===== src/rtl/param_sync_ram.sv =====
`timescale 1ns/1ps
// -----------------------------------------------------------------------------
// param_sync_ram
// Parametrised single-clock RAM with independent read and write ports, a
// per-bit write mask, write-first forwarding on same-address collisions, an
// optional output register stage and a sequential clear engine that zeroes
// every word one address per cycle.
//
// Ports:
//   clk          clock, all state changes on the rising edge
//   rst          asynchronous active-high reset (memory contents untouched)
//   rd_en        read request
//   rd_addr      read address (addresses >= DEPTH return zero)
//   rd_data      read result, holds its last value while rd_valid is low
//   rd_valid     one-cycle pulse per accepted read
//   wr_en        write request
//   wr_addr      write address (addresses >= DEPTH are ignored)
//   wr_data      write data
//   wr_mask      per-bit write enable, 1 = update that bit
//   clear_start  request a full-memory clear
//   busy         high while the clear engine runs
// -----------------------------------------------------------------------------
module param_sync_ram #(
  parameter int DATA_WIDTH = 16,
  parameter int DEPTH      = 32,
  parameter int ADDR_WIDTH = $clog2(DEPTH),
  parameter bit OUT_REG    = 1'b0
) (
  input  logic                  clk,
  input  logic                  rst,
  input  logic                  rd_en,
  input  logic [ADDR_WIDTH-1:0] rd_addr,
  output logic [DATA_WIDTH-1:0] rd_data,
  output logic                  rd_valid,
  input  logic                  wr_en,
  input  logic [ADDR_WIDTH-1:0] wr_addr,
  input  logic [DATA_WIDTH-1:0] wr_data,
  input  logic [DATA_WIDTH-1:0] wr_mask,
  input  logic                  clear_start,
  output logic                  busy
);

  typedef enum logic [0:0] {
    ST_IDLE  = 1'b0,
    ST_CLEAR = 1'b1
  } state_t;

  // One extra bit so DEPTH itself is representable when DEPTH is a power of two.
  localparam logic [ADDR_WIDTH:0]   DEPTH_EXT = (ADDR_WIDTH+1)'(DEPTH);
  localparam logic [ADDR_WIDTH-1:0] LAST_ADDR = ADDR_WIDTH'(DEPTH-1);

  function automatic logic [DATA_WIDTH-1:0] merge_word(
    input logic [DATA_WIDTH-1:0] old_word,
    input logic [DATA_WIDTH-1:0] new_word,
    input logic [DATA_WIDTH-1:0] mask
  );
    return (old_word & ~mask) | (new_word & mask);
  endfunction

  logic [DATA_WIDTH-1:0] mem_r [DEPTH];

  state_t                state_r;
  state_t                state_next_s;
  logic [ADDR_WIDTH-1:0] clr_cnt_r;
  logic [ADDR_WIDTH-1:0] clr_cnt_next_s;
  logic                  busy_r;
  logic                  busy_next_s;

  logic                  wr_in_range_s;
  logic                  rd_in_range_s;
  logic [ADDR_WIDTH-1:0] wr_idx_s;
  logic [ADDR_WIDTH-1:0] rd_idx_s;
  logic                  wr_fire_s;
  logic                  rd_fire_s;
  logic                  collide_s;
  logic [DATA_WIDTH-1:0] merged_s;
  logic [DATA_WIDTH-1:0] rd_word_s;

  logic [DATA_WIDTH-1:0] rd_data_r;
  logic                  rd_valid_r;

  assign wr_in_range_s = ({1'b0, wr_addr} < DEPTH_EXT);
  assign rd_in_range_s = ({1'b0, rd_addr} < DEPTH_EXT);

  // Port qualification, masked merge and write-first read selection.
  always_comb begin
    wr_idx_s  = {ADDR_WIDTH{1'b0}};
    rd_idx_s  = {ADDR_WIDTH{1'b0}};
    rd_word_s = {DATA_WIDTH{1'b0}};
    // Out-of-range addresses are steered to word 0 so the array is never
    // indexed past its end; the range flags decide whether the access counts.
    if (wr_in_range_s) begin
      wr_idx_s = wr_addr;
    end else begin
      wr_idx_s = {ADDR_WIDTH{1'b0}};
    end
    if (rd_in_range_s) begin
      rd_idx_s = rd_addr;
    end else begin
      rd_idx_s = {ADDR_WIDTH{1'b0}};
    end
    merged_s  = merge_word(mem_r[wr_idx_s], wr_data, wr_mask);
    wr_fire_s = (state_r == ST_IDLE) && wr_en && wr_in_range_s;
    rd_fire_s = (state_r == ST_IDLE) && rd_en;
    collide_s = wr_fire_s && (wr_addr == rd_addr);
    if (!rd_in_range_s) begin
      rd_word_s = {DATA_WIDTH{1'b0}};
    end else if (collide_s) begin
      rd_word_s = merged_s;
    end else begin
      rd_word_s = mem_r[rd_idx_s];
    end
  end

  // Storage array: the clear engine owns the write port while it runs;
  // contents are deliberately not reset.
  always_ff @(posedge clk) begin
    if (state_r == ST_CLEAR) begin
      mem_r[clr_cnt_r] <= {DATA_WIDTH{1'b0}};
    end else if (wr_fire_s) begin
      mem_r[wr_idx_s] <= merged_s;
    end
  end

  // Clear engine next-state: sweep 0..DEPTH-1 once, then return to idle.
  always_comb begin
    state_next_s   = state_r;
    clr_cnt_next_s = clr_cnt_r;
    case (state_r)
      ST_IDLE: begin
        if (clear_start) begin
          state_next_s   = ST_CLEAR;
          clr_cnt_next_s = {ADDR_WIDTH{1'b0}};
        end else begin
          state_next_s   = ST_IDLE;
          clr_cnt_next_s = clr_cnt_r;
        end
      end
      ST_CLEAR: begin
        if (clr_cnt_r == LAST_ADDR) begin
          state_next_s   = ST_IDLE;
          clr_cnt_next_s = {ADDR_WIDTH{1'b0}};
        end else begin
          state_next_s   = ST_CLEAR;
          clr_cnt_next_s = clr_cnt_r + ADDR_WIDTH'(1'b1);
        end
      end
      default: begin
        state_next_s   = ST_IDLE;
        clr_cnt_next_s = {ADDR_WIDTH{1'b0}};
      end
    endcase
    busy_next_s = (state_next_s == ST_CLEAR);
  end

  // Clear engine state, counter and registered busy flag.
  always_ff @(posedge clk or posedge rst) begin
    if (rst) begin
      state_r   <= ST_IDLE;
      clr_cnt_r <= {ADDR_WIDTH{1'b0}};
      busy_r    <= 1'b0;
    end else begin
      state_r   <= state_next_s;
      clr_cnt_r <= clr_cnt_next_s;
      busy_r    <= busy_next_s;
    end
  end

  generate
    if (OUT_REG) begin : g_out_reg
      logic [DATA_WIDTH-1:0] stage_data_r;
      logic                  stage_valid_r;

      // Two-stage read path; the middle stage keeps draining during a clear
      // so reads accepted before it still complete with pre-clear data.
      always_ff @(posedge clk or posedge rst) begin
        if (rst) begin
          stage_data_r  <= {DATA_WIDTH{1'b0}};
          stage_valid_r <= 1'b0;
          rd_data_r     <= {DATA_WIDTH{1'b0}};
          rd_valid_r    <= 1'b0;
        end else begin
          stage_valid_r <= rd_fire_s;
          if (rd_fire_s) begin
            stage_data_r <= rd_word_s;
          end
          rd_valid_r <= stage_valid_r;
          if (stage_valid_r) begin
            rd_data_r <= stage_data_r;
          end
        end
      end
    end else begin : g_no_out_reg
      // Single-stage read path; rd_data only moves on an accepted read.
      always_ff @(posedge clk or posedge rst) begin
        if (rst) begin
          rd_data_r  <= {DATA_WIDTH{1'b0}};
          rd_valid_r <= 1'b0;
        end else begin
          rd_valid_r <= rd_fire_s;
          if (rd_fire_s) begin
            rd_data_r <= rd_word_s;
          end
        end
      end
    end
  endgenerate

  assign rd_data  = rd_data_r;
  assign rd_valid = rd_valid_r;
  assign busy     = busy_r;

endmodule


===== config.mk =====
export PLATFORM = asap7
export DESIGN_NAME = param_sync_ram
export DESIGN_NICKNAME = d
export VERILOG_FILES = /design/src/rtl/param_sync_ram.sv
export SDC_FILE = /design/constraint.sdc
export NUM_CORES = 1
export LEC_CHECK = 0
export ABC_CLOCK_PERIOD_IN_PS = 1125
export BUFFER_PORTS_ARGS = -buffer_cell BUFx2_ASAP7_75t_R
export CAP_MARGIN = 20
export CORE_MARGIN = 0.75
export CORE_UTILIZATION = 40
export CORNER = TC
export CTS_CLUSTER_SIZE = 12
export DETAILED_ROUTE_END_ITERATION = 7
export HOLD_SLACK_MARGIN = 8.0
export PLACE_DENSITY_LB_ADDON = 0.15
export SETUP_SLACK_MARGIN = 15.0
export SKIP_CTS_REPAIR_TIMING = 1
export SLEW_MARGIN = 20
export SYNTH_ARGS = -nofsm -noshare
export SYNTH_HDL_FRONTEND = slang
export SYNTH_SLANG_ARGS = --single-unit

===== constraint.sdc =====
# times in ps, capacitances in fF
create_clock -name clk -period 1125 [get_ports clk]
set_input_delay 225 -clock clk [delete_from_list [all_inputs] [get_ports clk]]
set_output_delay 225 -clock clk [all_outputs]
set_load 5 [all_outputs]

## Word level (Yosys, flattened, before mapping)

Memories as Yosys holds them, arrays and structs flattened. A register that Yosys moved wholly into a read port is not among the register bits.
Cells that the tools add are included.

| word-level totals | value |
|---|---|
| bits in writable memories | 512 |
| register bits after elaboration | 7 |
| logic and storage cells | 29 |
| bits of input ports | 47 |
| output and inout port bits | 18 |
| memories | 1 |

| operators by class | value |
|---|---|
| $add $sub $neg | 1 |
| mux-type cells | 14 |
| equality and inequality tests | 2 |
| reductions and logical operators | 3 |
| bitwise operators | 5 |

Memory list:

| memory | depth | bits a word | rd ports | clocked after Yosys merged registers in | wr ports | line | text |
|---|---|---|---|---|---|---|---|
| mem_r | 32 | 16 | 2 | 1 | 1 | 60 | `logic [DATA_WIDTH-1:0] mem_r [DEPTH];` |

Operator list:

| kind | count |
|---|---|
| $and 16x16->16 | 2 |
| $mux 16 | 1 |
| $not 16->16 | 1 |
| $or 16x16->16 | 1 |
| $reduce_or 16->1 | 1 |
| $mux 5 | 3 |
| $pmux 5 s2 | 1 |
| $mux 1 | 8 |
| $add 5x1->5 const B | 1 |
| $eq 5x5->1 const B | 1 |
| $logic_and 1x1->1 | 2 |
| $ne 2x2->1 const B | 1 |
| $pmux 1 s2 | 1 |
| $not 1->1 | 1 |

## Depth between registers and ports, before layout

Gate-level depths: netlist (run 1).

| logic depth | value |
|---|---|
| word-level depth | 7 |
| depth in mapped cells | 11 |
| mapped depth without buffers | 7 |

## Worst setup path before layout (run 1)

Ideal clock, no wire load.

| timing | value |
|---|---|
| path kind | input port to flip-flop |
| start point | in wr_addr[1] |
| end point | mem mem_r[27][1] |
| path slack | 603.1 ps |
| arrival | 501.9 ps |
| path buffers | 4 |
| library setup time | 20.0 ps |
| stages on the path | 11 |
| path through | BUFx3 > INVx2 > BUFx2 > BUFx2 > AO21x1 > AO22x1 > OA33x2 > AO21x1 > AOI21x1 > BUFx3 > OA21x2 |

| between the ends | value |
|---|---|
| cells in the longest elaborated chain, start to end | 4 |
| elaborated cells between the ends (all ways) | 5 |
| classes of those cells | mux (2); bitwise (2); memory (1) |

Ends and longest elaborated chain:

| element | line | text |
|---|---|---|
| from (decl) | 36 | `input logic [ADDR_WIDTH-1:0] wr_addr,` |
| $mem_v2 32x16 | n/a |  |
| $and 16x16->16 | 57 | `return (old_word & ~mask) \| (new_word & mask);` |
| $or 16x16->16 | 57 |  |
| $mux 16 (no source line) | n/a |  |
| to (decl) | 60 |  |

Parallel ways exist; a longest one is shown, timed or not.

==> results.py, run 1 <==
metrics = {
    "status": {
        "run_status": "finished clean",
    },
    "final_layout": {
        "final_layout_size_suffix_gt1_frac": 0.3055,
        "post-route-util": 0.4112,
        "final_cell_area_um2": 462.4,
        "area_growth_pct": 2.303,
        "layout.cells.most_common": "AO21x1",
        "fill_cells": 5713,
        "n_antenna_cell": 0,
        "final_nets": 3689,
        "mostFrequentLayoutCells": "AO21x1, NAND2x1, DFFHQNx1",
    },
    "yosys": {
        "seq_area_frac_synth": 0.3496,
        "netlist_instances": 3815,
        "netlist-cell-type-count": 39,
        "syn_area_per_cell_um2": 0.1185,
        "ys.warnings.count": 1,
        "synth_area_um2": 452.0,
        "yosys_register_bits": 535,
    },
    "drt": {
        "antenna_violating_nets_post_route": 0,
        "m4_wirelength_um": 1133,
        "detail_route.wirelength.m2_um": 5583,
        "wl_m3_um": 6474,
        "drt_iter0_markers": 878,
        "num_vias": 34650,
        "drt-pass1-iter-count": 6,
        "drt-vias-per-instance": 8.741,
        "route.final.wire_length_um": 13420,
        "post-route-drc-count": 0,
        "wl_per_cell_um": 3.384,
    },
    "sta": {
        "timing.final.hold_violations": 0,
        "slew_viol_final": 0,
        "finalWorstPathRequiredPeriod_ps": 671.1,
        "final_critical_path_setup_slack_ps": 453.9,
        "timing.final.crit_share": 0.5965,
        "setup-tns-final_ps": 0,
        "timing.hold.ws_ps": 57.27,
        "timing.final.setup_violations": 0,
        "fmax_mhz": 1490,
        "clock-skew-final_ps": 11.49,
        "rsz0062_at_grt": "no",
        "worstMarginPinSlew_ps": 266.4,
        "timing.slew.headroom": 0.1674,
    },
    "placed_design": {
        "dp_hpwl_um": 7910,
        "finalWeightedCongestion": 0.5885,
        "placement.io_buffers": 64,
        "place_ws_ps": 384.0,
        "placed_area_um2": 443.9,
    },
    "cts": {
        "clock_sink_count": 535,
        "clkTransAtPathRegs_ps": 13,
        "htreeDepth": 2,
        "clk-insertion-delay-late_ps": 106,
        "tritoncts.num_buffers": 50,
        "cts_tree": "built",
        "clock_tree.root_cell": "BUFx8",
        "cts_max_path_buffers": 3,
    },
    "floorplanning": {
        "fp.dieArea_mm2": 0.001233,
        "boundaryPins": 65,
        "fp-row-count": 124,
        "core_mm2": 0.001125,
        "floorplan.initialDensity": 0.4020,
        "floorplan.die.width_um": 35.12,
        "chipHeight_um": 35.12,
    },
    "worst_setup_path": {
        "timing_worst_setup_path_type": "in -> reg",
        "cp_cell_sequence": "BUFx4 -> INVx4 -> BUFx6f -> OA211x2 -> OR3x1 -> AO21x1 -> OA211x2 -> OA22x2 -> OA21x2",
        "required_ps": 1215,
        "worst_r2r_path_depth": 5,
        "critPathArrivalTime_ps": 761,
        "timing.critical_path.slowest_cell_delay_ps": 95,
        "crit_path_max_fanout": 102,
        "critical_path.top_delay_family": "buffers and inverters",
        "slowest_stage": "INVx4",
        "setup.worst_path.start_class": "input port",
        "critPathBufInv": 3,
        "critPathMostFrequentCell": "OA211x2",
        "critical_path_depth": 9,
        "crit_path_end_kind": "flop",
    },
    "flow_run": {
        "max_cap_violations": 0,
    },
    "hold_path": {
        "hold-path-cell-count": 1,
        "hp-class": "reg -> reg",
    },
    "global_routing": {
        "first_global_vias": 28660,
        "grt_start_max_net_pins": 155,
        "grt-ovfl-total": 0,
        "grtUsageTotal": 0.1267,
        "wire_length_of_the_first_global_routing_pass_um": 18740,
    },
    "pwr": {
        "power_leakage_nw": 386.9,
        "ir_drop_v": 0.001896,
        "power_per_cell_area_mw_per_mm2": 6526,
    },
}
[cell type report]
type / count / area, um^2 / share of cell area
clock buffer: 62 / 16.80 / 0.03632
inverter: 298 / 13.14 / 0.02841
timing repair buffer: 111 / 11.45 / 0.02475
clock inverter: 1 / 0.1458 / 0.0003153
sequential: 535 / 158.0 / 0.3417
tap: 311 / 9.069 / 0.01961
tie: 23 / 1.006 / 0.002175
multi-input combinational: 2623 / 252.8 / 0.5467
[cells in the mapped netlist, drive strengths merged]
master     count  area (um^2)
OR2           31        2.712
OAI21          7       0.8165
AO221         17        2.479
AO21         638        56.03
BUF          358        28.07
OR3          131        11.46
AOI22          5       0.7290
OA211        393        45.84
INV          298        13.08
AND4           9       0.9185
NOR2         282        24.67
OA31           4       0.8748
NAND3          1       0.1604
NAND2        513        44.88
DFFASRHQN     23        8.719
AO32           3       0.3499
AO222          2       0.3499
OA22           3       0.4374
AOI21         12        1.400
AO33           1       0.1458
XNOR2          8        1.283
XOR2           1       0.1604
AND5           1       0.2916
OA21         245        25.00
DFFHQN       512        149.3
TIEHI          1      0.04374
OA33          32        4.666
OR4           12        1.225
AND2         189        16.59
AO22          44        5.774
AND3          39        3.587
[stage by stage]
stage	instances	power [W]
detailed placement	3896	0.002482
finish	3964	0.003018
CTS	3959	0.003013
global route	3964	0.003108
global placement	3887	0.002478
floorplan	3837	0.002352
[registers in the layout (all words and copies together), names as in the netlist]
register,cells
mem_r,512
rd_valid,1
clr_cnt_r,5
busy,1
rd_data,16
[routing by layer]
layer / part of all wire / global-route usage
M2: 0.42 / 0.3126
M3: 0.48 / 0.2595
M4: 0.084 / 0.02357
M5: 0.017 / 0.01778
M6: 0 / 0
M7: 0 / 0
[logic make-up (layout without fill, tap and decap cells)]
family          Yosys count  count (layout)  share of synthesized area
buf+inv                 656             472                    0.09102
other cells               1              23                 0.00009676
compound gates         1406            1406                     0.3205
xor+xnor                  9               9                   0.003193
simple gates           1208            1208                     0.2356
flops                   535             535                     0.3496
[path summary, 6_finish.rpt]
path,start,endpoint,slack (ps)
min in group asynchronous,rst,clr_cnt_r[3],150
worst min register to register,rd_data[1],rd_data[1],57
worst max-delay path,rd_addr[0],rd_data[11],454
max in group asynchronous,rst,rd_data[5],929
worst max register to register,busy,rd_data[13],507
worst min-delay path,rd_data[1],rd_data[1],57
[power breakdown]
part | switching (W) | total [W] | internal, W
clock network | 0.000224 | 0.000536 | 0.000312
registers | 0.000230 | 0.00129 | 0.00106
logic | 0.000543 | 0.00120 | 0.000652
Power figures use the tool's default switching activity.
==> inputs of run 2 (changes only) <==
--- a/config.mk
+++ b/config.mk
@@ -5,7 +5,8 @@
 export SDC_FILE = /design/constraint.sdc
 export NUM_CORES = 1
 export LEC_CHECK = 0
-export ABC_CLOCK_PERIOD_IN_PS = 1125
+export ABC_AREA = 1
+export ABC_CLOCK_PERIOD_IN_PS = 590
 export BUFFER_PORTS_ARGS = -buffer_cell BUFx2_ASAP7_75t_R
 export CAP_MARGIN = 20
 export CORE_MARGIN = 0.75
==> constraint.sdc (replaced) <==
# times in ps, capacitances in fF
create_clock -name clk -period 590 [get_ports clk]
set_input_delay 118 -clock clk [delete_from_list [all_inputs] [get_ports clk]]
set_output_delay 118 -clock clk [all_outputs]
set_load 5 [all_outputs]
==> run 2 against run 1 <==
Against the previous run:
- critical endpoint is now mem_r[0][10]
- combinational power grew 110%
- clock power up 92%
- cell area up 13%
- critical path depth rose by 2
- critical path type unchanged
- largest power group unchanged
- sequential power rose by 98%
- first-iteration DRC count shrank 38%
==> results.py, run 2 <==
metrics = {
    "status": {
        "run_status": "finished clean",
    },
    "drt": {
        "wl_m3_um": 7418,
        "num_vias": 36900,
        "drt-pass1-iter-count": 4,
        "post-route-drc-count": 0,
        "detail_route.wirelength.m2_um": 6177,
        "route.final.wire_length_um": 14920,
        "wl_per_cell_um": 3.357,
        "drt_iter0_markers": 541,
        "m4_wirelength_um": 1062,
        "antenna_violating_nets_post_route": 0,
        "drt-vias-per-instance": 8.303,
    },
    "worst_setup_path": {
        "timing.critical_path.slowest_cell_delay_ps": 79,
        "critPathArrivalTime_ps": 573,
        "critPathMostFrequentCell": "AOI21x1",
        "crit_path_end_kind": "flop",
        "crit_path_start": "wr_addr[0]",
        "worst_r2r_path_depth": 8,
        "crit_path_max_fanout": 62,
        "timing_worst_setup_path_type": "in -> reg",
        "setup.worst_path.start_class": "input port",
        "required_ps": 677,
        "cp_cell_sequence": "BUFx8 -> BUFx10 -> AOI21x1 -> AOI21x1 -> OAI21x1 -> NAND2x1 -> NAND2x1 -> AOI21x1 -> NAND2x2 -> NAND2x2 -> AOI21x1",
        "slowest_stage": "NAND2x2",
        "ff2ff_setup_slack_ps": 147,
        "reg2reg_from": "busy",
    },
    "cts": {
        "cts_tree": "built",
        "clkTransAtPathRegs_ps": 13,
        "cts_max_path_buffers": 3,
        "tritoncts.num_buffers": 50,
        "clock_tree.root_cell": "BUFx8",
        "htreeDepth": 2,
        "clk-insertion-delay-late_ps": 109,
        "clock_sink_count": 535,
    },
    "final_layout": {
        "fill_cells": 6594,
        "post-route-util": 0.4096,
        "largest_register_ff_count": 512,
        "mostFrequentLayoutCells": "AOI21x1, NOR2x1, DFFHQNx1",
        "n_antenna_cell": 0,
        "max_flop_register": "mem_r",
        "area_growth_pct": 1.685,
        "final_layout_size_suffix_gt1_frac": 0.1682,
        "final_nets": 4151,
        "final-instance-count-excl-fill": 4444,
        "layout.cells.most_common": "AOI21x1",
        "seqCellArea_um2": 158.0,
        "final_cell_area_um2": 523.5,
        "multi_input_comb_area_um2": 304.7,
    },
    "floorplanning": {
        "fp-row-count": 132,
        "boundaryPins": 65,
        "fp.dieArea_mm2": 0.001397,
        "floorplan.initialDensity": 0.4028,
        "core_mm2": 0.001278,
        "chipHeight_um": 37.37,
        "floorplan.die.width_um": 37.37,
    },
    "global_routing": {
        "grt-ovfl-total": 0,
        "wire_length_of_the_first_global_routing_pass_um": 21110,
        "first_global_vias": 31620,
        "grtUsageTotal": 0.1261,
        "grt_start_max_net_pins": 78,
    },
    "placed_design": {
        "dp_hpwl_um": 9288,
        "placed_area_um2": 506.6,
        "dpl.cell_count": 4383,
        "placement.io_buffers": 64,
        "finalWeightedCongestion": 0.5699,
    },
    "pwr": {
        "ir_drop_v": 0.002995,
        "power_leakage_nw": 397.4,
        "power_per_cell_area_mw_per_mm2": 11620,
    },
    "hold_path": {
        "hp-class": "in -> reg",
        "hp-start": "clear_start",
        "hold-path-cell-count": 2,
    },
    "yosys": {
        "yosys_register_bits": 535,
        "yosys_top_cell_by_area": "DFFHQNx1",
        "synth_area_um2": 514.8,
        "yosys_most_used_dff": "DFFHQNx1",
        "synth_top_cells_by_count": "AOI21x1, NOR2x1, DFFHQNx1",
        "ys.warnings.count": 1,
        "netlist-cell-type-count": 36,
        "synth.area.top_cells": "DFFHQNx1, AOI21x1, NOR2x1, OAI21x1, AO21x1",
        "syn_area_per_cell_um2": 0.1218,
        "post-synth-top-count-cell": "AOI21x1",
        "asyncSetResetFlopFracSynth": 0.04299,
        "seq_area_frac_synth": 0.3069,
        "synth_top_area_frac": 0.2900,
        "netlist_instances": 4226,
    },
    "sta": {
        "clock-skew-final_ps": 12.46,
        "fmax_mhz": 2057,
        "worstMarginPinSlew_ps": 267.8,
        "timing.final.setup_violations": 0,
        "slew_viol_final": 0,
        "setup-tns-final_ps": 0,
        "finalWorstPathRequiredPeriod_ps": 486.1,
        "timing.final.hold_violations": 0,
        "timing.slew.headroom": 0.1630,
        "rsz0062_at_grt": "no",
        "timing.final.crit_share": 0.8239,
    },
    "flow_run": {
        "max_cap_violations": 0,
    },
}
run 2: changes by cell type in the layout (fill, tap and decap cells not counted), moves of 42 or more:
cell / change
OA211x2: -393
OR3x1: -130
NOR2x1: +394
AOI211x1: +81
AO21x1: -124
BUFx3: +42
AO22x1: -42
NAND2x1: -346
AND2x2: +138
OAI21x1: +370
OA21x2: -193
AOI21x1: +697
run 2: area by class of cell:
class	instances	share of cell area
clock buffers	58	0.03106
tie cells	23	0.001922
inverters	347	0.02997
multi-input cells	2977	0.5821
flip-flops and latches	535	0.3019
repair buffers	170	0.03342
well taps	331	0.01844
clock inverters	3	0.001281
run 2: critical path, delay by kind of cell:
family          cells  cell delay (ps)
compound gates      5              119
simple gates        4              141
buf+inv             2               67
run 2: kinds of logic after synthesis:
| logic type | Yosys count | share of synthesized area |
|---|---|---|
| AO/OA/AOI/OAI | 1727 | 0.3714 |
| AND/OR/NAND/NOR | 1248 | 0.2198 |
| buffers and inverters | 713 | 0.1011 |
| flip-flops | 535 | 0.3069 |
| XOR/XNOR | 2 | 0.0006231 |
| other | 1 | 0.00008496 |
run 2: through the flow:
step | hold WS, ps | worst slack [ps] | power [W]
floorplan | 66.67 | 216.5 | 0.004817
global placement | 68.57 | 67.55 | 0.005067
detailed placement | 68.65 | 59.78 | 0.005078
CTS | 27.97 | 162.9 | 0.006091
global route | 28.80 | 118.4 | 0.006297
finish | 37.82 | 103.9 | 0.006085
run 2: power breakdown:
part           switching [W]  total, W  internal [W]
Combinational        0.00143   0.00251       0.00108
Sequential          0.000460   0.00255       0.00209
Clock               0.000443   0.00103      0.000583
Total                0.00233   0.00608       0.00375
run 2: layer usage:
layer / up-vias / GRT usage / share of wire
M2: 21350 / 0.3079 / 0.41
M1: 13550 / - / -
M4: 195 / 0.02022 / 0.071
M7: - / 0 / 0
M5: 2 / 0.01743 / 0.017
M3: 1810 / 0.2642 / 0.50
M6: 0 / 0 / 0
run 2: final timing paths:
path | endpoint
worst max register to register | mem_r[31][9]
max in group asynchronous | rd_data[7]
worst min register to register | mem_r[13][7]
min in group asynchronous | rd_data[1]
worst max-delay path | mem_r[0][10]
worst min-delay path | busy
==> inputs of run 3 (changes only) <==
--- a/config.mk
+++ b/config.mk
@@ -6,7 +6,7 @@
 export NUM_CORES = 1
 export LEC_CHECK = 0
 export ABC_AREA = 1
-export ABC_CLOCK_PERIOD_IN_PS = 590
+export ABC_CLOCK_PERIOD_IN_PS = 500
 export BUFFER_PORTS_ARGS = -buffer_cell BUFx2_ASAP7_75t_R
 export CAP_MARGIN = 20
 export CORE_MARGIN = 0.75
==> constraint.sdc (replaced) <==
# times in ps, capacitances in fF
create_clock -name clk -period 500 [get_ports clk]
set_input_delay 100 -clock clk [delete_from_list [all_inputs] [get_ports clk]]
set_output_delay 100 -clock clk [all_outputs]
set_load 5 [all_outputs]
==> run 3 against run 2 <==
Against the previous run:
- clock-buffer cell count is 6 higher
- register-to-register slack worse by 63 ps
- combinational power is 21% higher
- critical endpoint is now mem_r[23][9]
- non-clock buffer count is 94 higher
- critical path type is now reg -> reg
- utilization is 0.93 points higher
- wire length is 1.3% higher
- sequential share of layout area is 0.67 points lower
- cell area is 2.3% higher
- die area stayed put
- sequential power is 18% higher
- clock power is 18% higher
- largest power group is now combinational cells
==> results.py, run 3 (synthesis results as in run 2) <==
metrics = {
    "status": {
        "run_status": "finished clean",
    },
    "global_routing": {
        "grtUsageTotal": 0.1274,
        "wire_length_of_the_first_global_routing_pass_um": 21260,
        "grt-ovfl-total": 0,
        "first_global_vias": 31940,
        "grt_start_max_net_pins": 50,
    },
    "sta": {
        "timing.final.hold_violations": 0,
        "finalWorstPathRequiredPeriod_ps": 415.3,
        "worstMarginPinSlew_ps": 182.2,
        "fmax_mhz": 2408,
        "clock-skew-final_ps": 13.77,
        "final_critical_path_setup_slack_ps": 84.66,
        "slew_viol_final": 0,
        "timing.final.crit_share": 0.8307,
        "timing.final.setup_violations": 0,
        "setup-tns-final_ps": 0,
        "timing.slew.headroom": 0.4306,
        "rsz0062_at_grt": "no",
    },
    "floorplanning": {
        "core_mm2": 0.001278,
        "chipHeight_um": 37.37,
        "fp-row-count": 132,
        "boundaryPins": 65,
        "fp.dieArea_mm2": 0.001397,
        "floorplan.initialDensity": 0.4028,
        "floorplan.die.width_um": 37.37,
    },
    "worst_setup_path": {
        "setup.worst_path.start_class": "flop",
        "crit_path_end_kind": "flop",
        "critPathArrivalTime_ps": 502,
        "required_ps": 586,
        "crit_path_max_fanout": 10,
        "timing_worst_setup_path_type": "reg -> reg",
    },
    "placed_design": {
        "placement.io_buffers": 64,
        "dp_hpwl_um": 9991,
        "place_ws_ps": 10.46,
        "finalWeightedCongestion": 0.5770,
        "dpl.cell_count": 4477,
    },
    "cts": {
        "clk-insertion-delay-late_ps": 109,
        "clock_tree.root_cell": "BUFx8",
        "tritoncts.num_buffers": 50,
        "cts_max_path_buffers": 3,
        "clkTransAtPathRegs_ps": 14,
        "clock_sink_count": 535,
        "cts_tree": "built",
        "htreeDepth": 2,
    },
    "drt": {
        "num_vias": 37410,
        "drt-vias-per-instance": 8.232,
        "antenna_violating_nets_post_route": 0,
        "post-route-drc-count": 0,
        "drt-pass1-iter-count": 4,
        "drt_iter0_markers": 490,
        "wl_per_cell_um": 3.326,
        "route.final.wire_length_um": 15120,
    },
    "flow_run": {
        "max_cap_violations": 0,
    },
    "pwr": {
        "power_leakage_nw": 422.9,
        "power_per_cell_area_mw_per_mm2": 13560,
        "ir_drop_v": 0.005058,
    },
    "final_layout": {
        "n_antenna_cell": 0,
        "max_flop_register": "mem_r",
        "final_nets": 4245,
        "mostFrequentLayoutCells": "AOI21x1, NOR2x1, DFFHQNx1",
        "final-instance-count-excl-fill": 4544,
        "post-route-util": 0.4189,
        "area_growth_pct": 3.990,
        "largest_register_ff_count": 512,
        "layout.cells.most_common": "AOI21x1",
        "final_layout_size_suffix_gt1_frac": 0.1880,
    },
    "hold_path": {
        "hp-class": "in -> reg",
    },
}
-- run 3: cell type report --
cell class              count  area [um^2]
fillers                  6443        742.6
multi-input cells        2977        304.7
flip-flops and latches    535        158.0
repair buffers            264        28.93
clock buffers              64        16.69
inverters                 347        15.69
well taps                 331        9.652
tie cells                  23        1.006
clock inverters             3       0.6707
-- run 3: path summary, 6_finish.rpt --
kind,start,cells after the start,to,slack [ps]
setup / recovery,busy,11,mem_r[23][9],85
hold / removal,clear_start,2,busy,21
min in group asynchronous,rst,3,rd_data[12],31
max in group asynchronous,rst,3,rd_valid,416
setup reg to reg,busy,11,mem_r[23][9],85
hold reg to reg,mem_r[13][13],2,mem_r[13][13],69
-- run 3: routing by layer --
layer | vias up | GRT usage | routed length, um
M4 | 174 | 0.02038 | 1081
M7 | - | 0 | 0
M2 | 21640 | 0.3149 | 6338
M5 | 2 | 0.01416 | 192
M6 | 0 | 0 | 1
M1 | 13740 | - | -
M3 | 1853 | 0.2661 | 7502
-- run 3: report_power, final --
group / leakage (nW) / internal [W] / total (W) / switching, W
logic: 276 / 0.00133 / 0.00304 / 0.00171
registers: 121 / 0.00246 / 0.00300 / 0.000537
clock network: 26.5 / 0.000700 / 0.00122 / 0.000525
-- run 3: critical path: stages, from the launching register on --
cell and delay [ps]:
DFFASRHQNx1 64, BUFx3 39, NAND2x2 31, NOR2x1 19
INVx1 19, NAND2x2 17, INVx2 16, AND3x4 29
AND2x2 44, INVx1 57, AND2x2 39, AOI21x1 12
-- run 3: per-stage QoR --
| stage | hold WS [ps] | area [um^2] | power, W |
|---|---|---|---|
| after floorplan | 66.67 | 515.8 | 0.005683 |
| after global placement | 68.51 | 518.0 | 0.006045 |
| after detailed placement | 68.67 | 518.0 | 0.006058 |
| after CTS | 10.03 | 535.3 | 0.007265 |
| after global routing | 10.93 | 535.3 | 0.007506 |
| final | 20.70 | 535.3 | 0.007260 |
